[src/rtl/video_pattern_gen.sv]
// Parametrised test-pattern video source (fv/lv/data) standing in for the SDI deserializer.
// Optional build macro VIDEO_PATTERN_GEN_PRBS_EN: mode 3 emits a 16-bit PRBS instead of solid_i.
module video_pattern_gen #(
    parameter int unsigned DATA_W     = 16,
    parameter int unsigned H_ACTIVE   = 1920,
    parameter int unsigned H_BLANK    = 280,
    parameter int unsigned V_ACTIVE   = 1080,
    parameter int unsigned V_BLANK    = 45,
    parameter int unsigned INIT_DELAY = 16000,
    parameter int unsigned FRAMES     = 0,
    parameter int unsigned CHK_SHIFT  = 5
) (
    input  logic              pix_clk_i,
    input  logic              rst_n_i,
    input  logic              enable_i,
    input  logic [1:0]        mode_i,
    input  logic [DATA_W-1:0] solid_i,
    output logic              fv_o,
    output logic              lv_o,
    output logic [DATA_W-1:0] data_o,
    output logic [15:0]       frame_cnt_o,
    output logic              busy_o,
    output logic              done_o
);

    localparam int unsigned H_TOTAL  = H_ACTIVE + H_BLANK;
    localparam int unsigned VB_TOTAL = V_BLANK * H_TOTAL;
    localparam int unsigned H_W      = $clog2(H_TOTAL + 2);
    localparam int unsigned V_W      = $clog2(V_ACTIVE + 2);
    localparam int unsigned I_W      = $clog2(INIT_DELAY + 2);
    localparam int unsigned VB_W     = $clog2(VB_TOTAL + 2);
    localparam int unsigned BAR_W    = (H_ACTIVE >= 8) ? (H_ACTIVE / 8) : 1;
    localparam int unsigned BS_W     = $clog2(BAR_W + 2);
    localparam int unsigned BAR_STEP = ((2 ** DATA_W) - 1) / 7;

    typedef enum logic [2:0] {
        S_IDLE,
        S_INIT,
        S_ACTIVE,
        S_VBLANK,
        S_DONE
    } state_t;

    state_t            r_state, w_state_nxt;
    logic [I_W-1:0]    r_init_cnt, w_init_nxt;
    logic [VB_W-1:0]   r_vb_cnt, w_vb_nxt;
    logic [H_W-1:0]    r_h, w_h_nxt;
    logic [V_W-1:0]    r_v, w_v_nxt;
    logic [15:0]       r_frame_cnt, w_frame_nxt, w_frame_inc;
    logic [1:0]        r_mode, w_mode_nxt;
    logic [2:0]        r_bar, w_bar_nxt;
    logic [BS_W-1:0]   r_bar_sub, w_sub_nxt;
    logic              w_start;
    logic              w_pix;
    logic              w_lv_nxt;
    logic              w_chk;
    logic [DATA_W-1:0] w_mode3;
    logic [DATA_W-1:0] w_pat;
    logic              r_fv, r_lv, r_busy, r_done;
    logic [DATA_W-1:0] r_data;

    // Sequencing: w_pix marks that the next cycle presents a position inside ACTIVE.
    always_comb begin
        w_state_nxt = r_state;
        w_init_nxt  = r_init_cnt;
        w_vb_nxt    = r_vb_cnt;
        w_h_nxt     = r_h;
        w_v_nxt     = r_v;
        w_frame_nxt = r_frame_cnt;
        w_mode_nxt  = r_mode;
        w_start     = 1'b0;
        w_pix       = 1'b0;
        w_frame_inc = (r_frame_cnt == 16'hFFFF) ? r_frame_cnt : r_frame_cnt + 16'd1;
        case (r_state)
            S_IDLE: begin
                if (enable_i) begin
                    w_state_nxt = S_INIT;
                    w_init_nxt  = I_W'(INIT_DELAY);
                    w_frame_nxt = 16'd0;
                end
            end
            S_INIT: begin
                if (!enable_i)               w_state_nxt = S_IDLE;
                else if (r_init_cnt == '0)   w_start     = 1'b1;
                else                         w_init_nxt  = r_init_cnt - I_W'(1);
            end
            S_ACTIVE: begin
                if (!enable_i) begin
                    w_state_nxt = S_IDLE;
                end else if (r_h == H_W'(H_TOTAL - 1)) begin
                    w_h_nxt = '0;
                    if (r_v == V_W'(V_ACTIVE - 1)) begin
                        w_frame_nxt = w_frame_inc;
                        if ((FRAMES != 0) && (32'(w_frame_inc) == FRAMES)) begin
                            w_state_nxt = S_DONE;
                        end else if (V_BLANK == 0) begin
                            w_start = 1'b1;
                        end else begin
                            w_state_nxt = S_VBLANK;
                            w_vb_nxt    = VB_W'(VB_TOTAL - 1);
                        end
                    end else begin
                        w_v_nxt = r_v + V_W'(1);
                        w_pix   = 1'b1;
                    end
                end else begin
                    w_h_nxt = r_h + H_W'(1);
                    w_pix   = 1'b1;
                end
            end
            S_VBLANK: begin
                if (!enable_i)             w_state_nxt = S_IDLE;
                else if (r_vb_cnt == '0)   w_start     = 1'b1;
                else                       w_vb_nxt    = r_vb_cnt - VB_W'(1);
            end
            S_DONE: begin
                if (!enable_i) w_state_nxt = S_IDLE;
            end
            default: w_state_nxt = S_IDLE;
        endcase
        if (w_start) begin
            w_state_nxt = S_ACTIVE;
            w_h_nxt     = '0;
            w_v_nxt     = '0;
            w_mode_nxt  = mode_i;
            w_pix       = 1'b1;
        end
    end

    assign w_lv_nxt = w_pix && (w_h_nxt < H_W'(H_ACTIVE));

    // Bar index advances by a sub-counter; bar 7 holds to absorb the H_ACTIVE/8 remainder.
    always_comb begin
        w_bar_nxt = r_bar;
        w_sub_nxt = r_bar_sub;
        if (w_pix) begin
            if (w_h_nxt == '0) begin
                w_bar_nxt = 3'd0;
                w_sub_nxt = '0;
            end else if (r_bar != 3'd7) begin
                if ((32'(r_bar_sub) + 32'd1) == BAR_W) begin
                    w_bar_nxt = r_bar + 3'd1;
                    w_sub_nxt = '0;
                end else begin
                    w_sub_nxt = r_bar_sub + BS_W'(1);
                end
            end
        end
    end

`ifdef VIDEO_PATTERN_GEN_PRBS_EN
    localparam logic [15:0] PRBS_SEED = 16'hACE1;

    logic [15:0] r_lfsr, w_lfsr_nxt, w_lfsr_out;

    function automatic logic [15:0] lfsr_step(input logic [15:0] s);
        return {s[0] ^ s[2] ^ s[3] ^ s[5], s[15:1]};
    endfunction

    // r_lfsr holds the value for the next active pixel; reseeded at every frame start.
    always_comb begin
        w_lfsr_nxt = r_lfsr;
        w_lfsr_out = r_lfsr;
        if (w_start) begin
            w_lfsr_out = PRBS_SEED;
            w_lfsr_nxt = lfsr_step(PRBS_SEED);
        end else if (w_lv_nxt) begin
            w_lfsr_nxt = lfsr_step(r_lfsr);
        end
    end

    always_ff @(posedge pix_clk_i or negedge rst_n_i) begin
        if (!rst_n_i) r_lfsr <= '0;
        else          r_lfsr <= w_lfsr_nxt;
    end

    assign w_mode3 = DATA_W'(w_lfsr_out);
`else
    logic [DATA_W-1:0] r_solid;

    always_ff @(posedge pix_clk_i or negedge rst_n_i) begin
        if (!rst_n_i)     r_solid <= '0;
        else if (w_start) r_solid <= solid_i;
    end

    assign w_mode3 = w_start ? solid_i : r_solid;
`endif

    assign w_chk = (((32'(w_h_nxt) >> CHK_SHIFT) ^ (32'(w_v_nxt) >> CHK_SHIFT)) & 32'd1) != 32'd0;

    always_comb begin
        w_pat = '0;
        case (w_mode_nxt)
            2'd0:    w_pat = DATA_W'(w_h_nxt);
            2'd1:    w_pat = DATA_W'(32'(w_bar_nxt) * BAR_STEP);
            2'd2:    w_pat = w_chk ? '1 : '0;
            default: w_pat = w_mode3;
        endcase
    end

    always_ff @(posedge pix_clk_i or negedge rst_n_i) begin
        if (!rst_n_i) begin
            r_state     <= S_IDLE;
            r_init_cnt  <= '0;
            r_vb_cnt    <= '0;
            r_h         <= '0;
            r_v         <= '0;
            r_frame_cnt <= '0;
            r_mode      <= '0;
            r_bar       <= '0;
            r_bar_sub   <= '0;
            r_fv        <= 1'b0;
            r_lv        <= 1'b0;
            r_data      <= '0;
            r_busy      <= 1'b0;
            r_done      <= 1'b0;
        end else begin
            r_state     <= w_state_nxt;
            r_init_cnt  <= w_init_nxt;
            r_vb_cnt    <= w_vb_nxt;
            r_h         <= w_h_nxt;
            r_v         <= w_v_nxt;
            r_frame_cnt <= w_frame_nxt;
            r_mode      <= w_mode_nxt;
            r_bar       <= w_bar_nxt;
            r_bar_sub   <= w_sub_nxt;
            r_fv        <= (w_state_nxt == S_ACTIVE);
            r_lv        <= w_lv_nxt;
            r_data      <= w_lv_nxt ? w_pat : '0;
            r_busy      <= (w_state_nxt == S_INIT) || (w_state_nxt == S_ACTIVE) ||
                           (w_state_nxt == S_VBLANK);
            r_done      <= (w_state_nxt == S_DONE);
        end
    end

    assign fv_o        = r_fv;
    assign lv_o        = r_lv;
    assign data_o      = r_data;
    assign frame_cnt_o = r_frame_cnt;
    assign busy_o      = r_busy;
    assign done_o      = r_done;

endmodule

[config.mk]
export PLATFORM = ihp-sg13g2
export DESIGN_NAME = video_pattern_gen
export DESIGN_NICKNAME = d
export VERILOG_FILES = /design/src/rtl/video_pattern_gen.sv
export SDC_FILE = /design/constraint.sdc
export NUM_CORES = 1
export LEC_CHECK = 0
export BUFFER_PORTS_ARGS = -buffer_cell sg13g2_buf_2
export CORE_MARGIN = 35
export CORE_UTILIZATION = 55
export CTS_CLUSTER_DIAMETER = 80
export DETAILED_ROUTE_END_ITERATION = 16
export PLACE_DENSITY = 0.79
export SETUP_SLACK_MARGIN = 0.1
export SLEW_MARGIN = 25
export SYNTH_ARGS = -nofsm -noshare
export SYNTH_HDL_FRONTEND = slang
export SYNTH_SLANG_ARGS = --single-unit
[constraint.sdc]
create_clock -name pix_clk_i -period 2.15 [get_ports pix_clk_i]
set_input_delay 0.43 -clock pix_clk_i [delete_from_list [all_inputs] [get_ports pix_clk_i]]
set_output_delay 0.43 -clock pix_clk_i [all_outputs]
set_load 0.02 [all_outputs]
==> results of run 1 <==
## critical path, cell delays in order (launching register included)
cell,delay [ns]
dfrbpq_1,0.23
nand4_1,0.30
or3_1,0.29
o21ai_1,0.16
and2_1,0.16
nand3_1,0.12
buf_1,0.17
a221oi_1,0.20
mux2_1,0.21
## cell families after synthesis
| kind of cell | Yosys count | share of synthesized area, % |
|---|---|---|
| flops | 121 | 48.7 |
| xor+xnor | 11 | 1.31 |
| compound gates | 192 | 15.7 |
| simple gates | 316 | 24.7 |
| mux | 23 | 3.43 |
| buf+inv | 97 | 6.10 |
## per-layer routing
metal,vias up,GRT usage [%]
Metal5,-,0
Metal4,0,0.0537
Metal3,259,10.4
Metal2,2887,16.8
Metal1,3067,-
## power groups by stage
stage / clock, mW / sequential (mW) / combinational, mW
after global placement: 0 / 3.15 / 0.159
after global routing: 3.22 / 3.13 / 0.186
after floorplan: 0 / 3.14 / 0.0936
after detailed placement: 0 / 3.15 / 0.167
after CTS: 3.11 / 3.13 / 0.168
final: 3.09 / 3.13 / 0.171
## timing repair
action,in CTS,in global routing
setup buffers,0,10
endpoints found under the setup margin,0,34
gates resized for setup,0,4
endpoints found under the hold margin,0,0
## stage by stage
step | setup WS (ns) | util, % | cell area [um^2] | hold WS (ns)
2_1_floorplan | 0.330 | - | 12200 | 0.261
3_3_place_gp | 0.0698 | 59.8 | 12700 | 0.275
3_5_place_dp | 0.0204 | 59.8 | 12700 | 0.275
4_1_cts | 0.173 | 67.0 | 14300 | 0.210
5_1_grt | 0.103 | 67.6 | 14400 | 0.211
6_report | 0.194 | 67.6 | 14400 | 0.234
## worst paths after layout
kind | to
max reg2reg | r_bar_sub[6]
min reg2reg | r_vb_cnt[14]
max in group asynchronous | r_h[9]
max | r_bar_sub[6]
min in group asynchronous | r_init_cnt[1]
min | done_o
## Yosys cell counts (2+ instances only)
cell type	number
nor4_1	12
o21ai_1	105
buf_1	37
and4_1	8
nor2b_1	10
a221oi_1	8
nor3_1	42
buf_4	7
nand4_1	23
mux2_1	23
xor2_1	5
buf_2	18
and3_1	28
a21o_1	16
dfrbpq_1	121
a22oi_1	14
a21oi_1	41
nor2_1	53
nor3_2	2
xnor2_1	6
inv_1	34
nor4_2	3
and2_1	23
nand2_1	53
nand3_1	27
nand3b_1	5
or3_1	5
or4_1	5
a21oi_2	8
nand2b_1	10
or2_1	5
## registers in the layout, summed over array words and instances, names as in the netlist
name and flops:
r_solid 16, done_o 1, r_bar 3, r_v 11, r_bar_sub 8, r_state 2, fv_o 1, r_init_cnt 14
r_h 12, busy_o 1, data_o 16, lv_o 1, r_mode 2, r_vb_cnt 17, frame_cnt_o 16
## placed cells by master, fill, tap and decap left out, types with 28 or more instances in the layout
cell,netlist,routed
a21oi_1,41,41
and3_1,28,28
buf_1,37,71
buf_2,18,70
buf_8,1,35
dfrbpq_1,121,121
inv_1,34,41
nand2_1,53,52
nor2_1,53,53
nor3_1,42,41
o21ai_1,105,105
## final cells by class
class                   instances  area (um^2)  share of cell area (%)
repair buffers                144         1210                    8.42
inverters                      34          185                    1.29
flip-flops and latches        121         5930                    41.2
multi-input cells             542         5520                    38.4
clock inverters                 7         38.1                   0.265
clock buffers                  49         1500                    10.5
==> results_dict.tcl, run 1 <==
set metrics [dict create \
    drive_gt1_share_pct 15.7 \
    placementRows 38 \
    hold_start "enable_i" \
    fanout_violations 1 \
    grt_overflow 0 \
    synth_top_area_share_pct 48.7 \
    r2r_slack_ns 0.19 \
    violations "fanout limit" \
    holdCritPathClass "in -> reg" \
    crit_arrival_ns 2.20 \
    p_comb_share_pct 2.7 \
    place_inst 831 \
    place.gp.congestion 0.525 \
    vias 6213 \
    diodes 0 \
    post-route-drc-count 0 \
    outcome "finished with violations" \
    pwr-share-seq_pct 49.0 \
    cp-end-kind "flip-flop" \
    syn_inst 760 \
    cts_root_buffer "buf_8" \
    synth_seq_cells 121 \
    clockPowerShare_pct 48.4 \
    cts.path.max_buffers 3 \
    avgSynthCellArea_um2 16.0 \
    fill_cells 966 \
    start_util_pct 57.1 \
    fin_setup_tns_ns 0 \
    htree_num_levels 5 \
    p_total_mw 6.39 \
    cts_tree "done" \
    switching_power_mw 1.03 \
    timing.rr.start "r_h[0]" \
    fp.dieW_um 219 \
    metal2_length_um 12500 \
    via_per_inst 6.93 \
    cts-hold-fix-buffers 0 \
    route.metal4.wl_um 1250 \
    ys_types 34 \
    stdcell_count 897 \
    die_h_um 219 \
    grt_pass1_vias 5915 \
    grt_pass1_wl_um 38200 \
    tapCellCount 0 \
    dominantRegCellSynth "dfrbpq_1" \
    dr_wl_metal3_um 10600 \
    yosys-top-cells-area "dfrbpq_1 (49%), o21ai_1 (7.8%), mux2_1 (3.4%)" \
    finalSetupViolations 0 \
    leakagePower_nw 543 \
    worst_r2r_path_depth 8 \
    crit_path_max_fanout 7 \
    clk_pin_slew_worst_paths_ns 0.03 \
    grt_usage_pct 6.64 \
    grt_max_degree 17 \
    grt_setup_unrepaired "false" \
    timing.final.crit_share_pct 91.0 \
    fin_skew_ns 0.00625 \
    p_int_mw 5.37 \
    hold_viol_final 0 \
    ios 57 \
    yosysTopAreaCell "dfrbpq_1" \
    max_freq_mhz 511 \
    die_area_um2 47800 \
    core_region_area_um2 21300 \
    initialDrtViolationCount 426 \
    ir_worst_vdd_uv 9960 \
    critPathKind "reg -> reg" \
    ys_seq_area_share_pct 48.7 \
    power_density_nw_per_um2 444 \
    synthesis.nets 781 \
    synth_area_um2 12200 \
    p_sw_share_pct 16.1 \
    hold_depth 3 \
    crit_start "r_h[0]" \
    hpwl_um 18000 \
    drtAntennaViolNets 0 \
    clock_sink_count 121 \
    antenna_found_initial 0 \
    syn_to_final_growth_pct 18.3 \
    cts_made_buffers 49 \
    cap_violations 0 \
    portBuffers 56 \
    maxSlewViolCount 0 \
    drt_wl_total_um 24300 \
    wire_per_inst_um 27.1 \
    clkLatencyLatePin_ns 0.37 \
    highest_layer "Metal4" \
    worst_pin_slew_ns 0.405 \
    timing.slew.headroom_pct 83.8 \
    min_period_ns 1.96 \
    critPathLaunchType "flip-flop" \
    nets 913 \
    firstDrtPassIters 5 \
    crit_required_ns 2.39 \
    ys_warn_count 1 \
]
No activity file was read; power rests on OpenSTA's default activity.
==> run 2, diff against run 1 <==
--- a/config.mk
+++ b/config.mk
@@ -5,6 +5,7 @@
 export SDC_FILE = /design/constraint.sdc
 export NUM_CORES = 1
 export LEC_CHECK = 0
+export ABC_CLOCK_PERIOD_IN_PS = 2150
 export BUFFER_PORTS_ARGS = -buffer_cell sg13g2_buf_2
 export CORE_MARGIN = 35
 export CORE_UTILIZATION = 55
==> constraint.sdc (replaced) <==
create_clock -name pix_clk_i -period 2.15 [get_ports pix_clk_i]
set_input_delay 0.3225 -clock pix_clk_i [delete_from_list [all_inputs] [get_ports pix_clk_i]]
set_output_delay 0.3225 -clock pix_clk_i [all_outputs]
set_load 0.02 [all_outputs]
==> run 2 against run 1 <==
Compared with the run above:
- the flow still finishes with violations (fanout limit)
- sequential share of layout area hardly changed
- via count is 0.72% lower
- non-clock buffer count shrank 6
- combinational power about the same
- sequential cell count unchanged
- sequential power hardly changed
==> results_dict.tcl, run 2 (same netlist as run 1, synthesis figures left out) <==
set metrics [dict create \
    drive_gt1_share_pct 16.0 \
    grt_util_metal3_pct 10.2 \
    grt_use_metal4_pct 0.0985 \
    cp-end-kind "flip-flop" \
    layout_commonest_cell "dfrbpq_1" \
    max_freq_mhz 508 \
    vias 6168 \
    placementRows 38 \
    cap_violations 0 \
    finalSetupViolations 0 \
    grt_max_degree 17 \
    firstDrtPassIters 5 \
    crit_arrival_ns 2.20 \
    timing.slew.headroom_pct 82.0 \
    r2r_end "r_bar_sub[3]" \
    critPathKind "reg -> reg" \
    htree_num_levels 5 \
    power_density_nw_per_um2 444 \
    ir_worst_vdd_uv 4330 \
    grt_setup_unrepaired "true" \
    core_region_area_um2 21300 \
    die_area_um2 47800 \
    crit_required_ns 2.38 \
    nets 907 \
    fp.dieW_um 219 \
    worst_r2r_path_depth 9 \
    clock_sink_count 121 \
    final_cell_mix "dfrbpq_1 (121), o21ai_1 (105), buf_2 (70)" \
    grt_overflow 0 \
    outcome "finished with violations" \
    holdCritPathClass "in -> reg" \
    p_total_mw 6.38 \
    cts-hold-fix-buffers 0 \
    crit_path_max_fanout 8 \
    fanout_violations 1 \
    drtAntennaViolNets 0 \
    grt_pass1_wl_um 38700 \
    r2r_slack_ns 0.18 \
    worst_pin_slew_ns 0.451 \
    grt_pass1_vias 5955 \
    regMostFlops "r_vb_cnt" \
    largest_reg_flops 17 \
    post-route-drc-count 0 \
    die_h_um 219 \
    timing.final.crit_share_pct 91.5 \
    holdPathEnd "done_o" \
    syn_to_final_growth_pct 18.2 \
    antenna_found_initial 0 \
    hold_start "enable_i" \
    start_util_pct 57.1 \
    portBuffers 56 \
    critPathLaunchType "flip-flop" \
    via_per_inst 6.92 \
    wire_per_inst_um 27.5 \
    clk_pin_slew_worst_paths_ns 0.02 \
    cts_made_buffers 49 \
    grt_usage_pct 6.72 \
    leakagePower_nw 540 \
    min_period_ns 1.97 \
    hold_viol_final 0 \
    ios 57 \
    violations "fanout limit" \
    drt_wl_total_um 24500 \
    clkLatencyLatePin_ns 0.37 \
    busiest_layer "Metal2" \
    fin_skew_ns 0.00621 \
    gr-usage-metal2_pct 17.3 \
    hold_depth 3 \
    cts_root_buffer "buf_8" \
    fin_setup_tns_ns 0 \
    initialDrtViolationCount 478 \
    cts.path.max_buffers 3 \
    diodes 0 \
    hpwl_um 18100 \
    timing.rr.start "r_h[5]" \
    cts_tree "done" \
    maxSlewViolCount 0 \
    tapCellCount 0 \
    place.gp.congestion 0.520 \
]
## run 2: where the power goes
part           total [mW]  switching (mW)  internal (mW)
registers            3.13          0.0352           3.09
clock network        3.08           0.869           2.21
logic               0.170           0.109         0.0602
total                6.38            1.01           5.36
## run 2: what timing repair did
item                       in CTS  in global routing
setup buffers                   2                 10
pin swaps                       1                  5
setup endpoints to repair       9                 40
gates resized for setup         0                  5
gates cloned                    0                  0
## run 2: metal layers
layer   part of all wire (%)  wire, um  up-vias
Metal4                   4.4      1070        0
Metal5                     0         0        -
Metal1                     -         -     3061
Metal3                    43     10400      211
Metal2                    53     13000     2896
## run 2: through the flow
step | instances | area [um^2] | hold WS (ns) | util (%) | setup slack (ns)
after floorplan | 760 | 12200 | 0.261 | - | 0.430
after global placement | 823 | 12700 | 0.277 | 59.5 | 0.163
after detailed placement | 823 | 12700 | 0.290 | 59.5 | 0.0807
after CTS | 881 | 14200 | 0.104 | 66.8 | 0.162
after global routing | 891 | 14400 | 0.113 | 67.5 | 0.0612
final | 891 | 14400 | 0.125 | 67.5 | 0.182
## run 2: how the worst max path moves through the flow
stage	startpoint	endpoint	slack [ns]	cells after the start
2_1_floorplan	done_o	data_o[14]	0.43	11
6_report	r_h[5]	r_bar_sub[3]	0.18	9
5_1_grt	r_h[5]	r_bar_sub[3]	0.06	9
4_1_cts	r_h[5]	r_bar_sub[3]	0.16	9
3_3_place_gp	enable_i	data_o[7]	0.16	9
3_5_place_dp	enable_i	r_bar_sub[6]	0.08	9
## run 2: worst max-delay path, stage by stage, from the launching register on
cell and delay [ns]:
dfrbpq_1 0.24, nor3_1 0.22, and4_1 0.29, nand4_1 0.20, buf_2 0.19, nand2_1 0.13, buf_1 0.19, a21oi_1 0.17
a21o_1 0.16, a21oi_1 0.06
## run 2: final cells by class
cell class / count / area [um^2]
repair buffers: 138 / 1220
flip-flops and latches: 121 / 5930
fillers: 986 / 6930
inverters: 34 / 185
multi-input cells: 542 / 5510
clock inverters: 7 / 38.1
clock buffers: 49 / 1500
==> run 3, diff against run 2 <==
--- a/config.mk
+++ b/config.mk
@@ -8,10 +8,10 @@
 export ABC_CLOCK_PERIOD_IN_PS = 2150
 export BUFFER_PORTS_ARGS = -buffer_cell sg13g2_buf_2
 export CORE_MARGIN = 35
-export CORE_UTILIZATION = 55
+export CORE_UTILIZATION = 24
 export CTS_CLUSTER_DIAMETER = 80
 export DETAILED_ROUTE_END_ITERATION = 16
-export PLACE_DENSITY = 0.79
+export PLACE_DENSITY = 0.42
 export SETUP_SLACK_MARGIN = 0.1
 export SLEW_MARGIN = 25
 export SYNTH_ARGS = -nofsm -noshare
==> run 3 against run 2 <==
Compared with the run above:
- the flow still finishes with violations (fanout limit)
- clock skew is essentially flat
- via count is 4.9% lower
- combinational power grew 2%
- final cell count increased by 1.9%
- total power up 0.30%
- critical path type unchanged
- largest power group unchanged
==> results_dict.tcl, run 3 (same netlist as run 1, synthesis figures left out) <==
set metrics [dict create \
    clock_sink_count 121 \
    critPathKind "reg -> reg" \
    clk_pin_slew_worst_paths_ns 0.02 \
    p_int_mw 5.37 \
    grt_usage_pct 4.15 \
    portBuffers 56 \
    nets 924 \
    cp-end-kind "flip-flop" \
    cap_violations 0 \
    htree_num_levels 5 \
    firstDrtPassIters 4 \
    fp.dieW_um 295 \
    ios 57 \
    via_per_inst 6.46 \
    drt_wl_total_um 26700 \
    cts_made_buffers 49 \
    ir_worst_vdd_uv 4090 \
    drive_gt1_share_pct 15.4 \
    start_util_pct 24.7 \
    fin_skew_ns 0.00663 \
    cts-hold-fix-buffers 0 \
    hpwl_um 20400 \
    layout_commonest_cell "dfrbpq_1" \
    fin_setup_tns_ns 0 \
    crit_path_max_fanout 8 \
    stdcell_count 908 \
    switching_power_mw 1.03 \
    clockPowerShare_pct 48.3 \
    max_freq_mhz 538 \
    violations "fanout limit" \
    place.gp.congestion 0.512 \
    min_period_ns 1.86 \
    worst_pin_slew_ns 0.366 \
    regArea_um2 5930 \
    finalSetupViolations 0 \
    die_area_um2 87100 \
    antenna_found_initial 0 \
    holdCritPathClass "in -> reg" \
    diodes 0 \
    p_comb_share_pct 2.7 \
    clkLatencyLatePin_ns 0.37 \
    largest_reg_flops 17 \
    p_sw_share_pct 16.0 \
    leakagePower_nw 2250 \
    hold_viol_final 0 \
    maxSlewViolCount 0 \
    multi_input_area_um2 5510 \
    grt_overflow 0 \
    cts.path.max_buffers 3 \
    vias 5867 \
    initialDrtViolationCount 242 \
    cts_tree "done" \
    outcome "finished with violations" \
    place_inst 845 \
    power_density_nw_per_um2 443 \
    crit_arrival_ns 2.10 \
    timing.slew.headroom_pct 85.4 \
    pwr-share-seq_pct 48.9 \
    final_cell_mix "dfrbpq_1 (121), o21ai_1 (105), buf_1 (81)" \
    critPathLaunchType "flip-flop" \
    drtAntennaViolNets 0 \
    regMostFlops "r_vb_cnt" \
    fill_cells 3304 \
    die_h_um 295 \
    placementRows 58 \
    cts_root_buffer "buf_8" \
    post-route-drc-count 0 \
    timing.final.crit_share_pct 86.5 \
    grt_max_degree 17 \
    core_region_area_um2 49300 \
    grt_pass1_wl_um 41800 \
    grt_setup_unrepaired "true" \
    syn_to_final_growth_pct 18.8 \
    fanout_violations 1 \
    crit_required_ns 2.39 \
    grt_pass1_vias 6167 \
    tapCellCount 0 \
    wire_per_inst_um 29.4 \
    final_core_util_pct 29.3 \
]
## run 3: what timing repair did
| action | CTS | global route |
|---|---|---|
| endpoints found under the setup margin | 0 | 35 |
| setup buffers | 0 | 7 |
| resized for setup | 0 | 4 |
## run 3: final timing paths
kind	cells after the start	start	end	slack (ns)
worst min register to register	2	r_vb_cnt[6]	r_vb_cnt[6]	0.29
min in group asynchronous	1	rst_n_i	data_o[12]	0.23
max in group asynchronous	4	rst_n_i	r_state[1]	1.34
worst max-delay path	11	r_vb_cnt[7]	data_o[1]	0.29
worst min-delay path	3	enable_i	done_o	0.12
worst max register to register	11	r_vb_cnt[7]	data_o[1]	0.29
## run 3: routing by layer
metal	vias to the layer above	GRT usage [%]	wire, um
Metal3	64	7.33	13000
Metal2	2725	9.40	13400
Metal4	0	0.0541	354
Metal5	-	0	0
Metal1	3078	-	-
## run 3: power by group through the flow
stage          registers [mW]  clock network (mW)  logic [mW]
6_report                 3.13                3.09       0.174
5_1_grt                  3.14                3.26       0.200
3_3_place_gp             3.15                   0       0.178
4_1_cts                  3.13                3.15       0.178
3_5_place_dp             3.15                   0       0.176
2_1_floorplan            3.14                   0      0.0936
## run 3: area by class of cell
class / count / area share (%)
Timing Repair Buffer: 155 / 8.90
Multi-Input combinational cell: 542 / 38.1
Sequential cell: 121 / 41.0
Inverter: 34 / 1.28
Clock inverter: 7 / 0.264
Clock buffer: 49 / 10.4
## run 3: worst max-delay path: stages (launching register included)
cell      delay (ns)
dfrbpq_1        0.21
nor4_1          0.18
nand3_1         0.16
buf_1           0.15
nor4_1          0.23
o21ai_1         0.11
buf_4           0.12
buf_2           0.14
buf_1           0.13
and3_1          0.10
nor4_1          0.13
a21oi_1         0.09
## run 3: through the flow
step / instance area, um^2 / total power [mW] / hold WS (ns) / worst slack [ns]
finish: 14500 / 6.40 / 0.120 / 0.290
global route: 14500 / 6.60 / 0.0929 / 0.0808
global placement: 12800 / 3.33 / 0.279 / 0.128
detailed placement: 12800 / 3.33 / 0.284 / 0.0805
floorplan: 12200 / 3.24 / 0.261 / 0.430
CTS: 14400 / 6.45 / 0.101 / 0.161
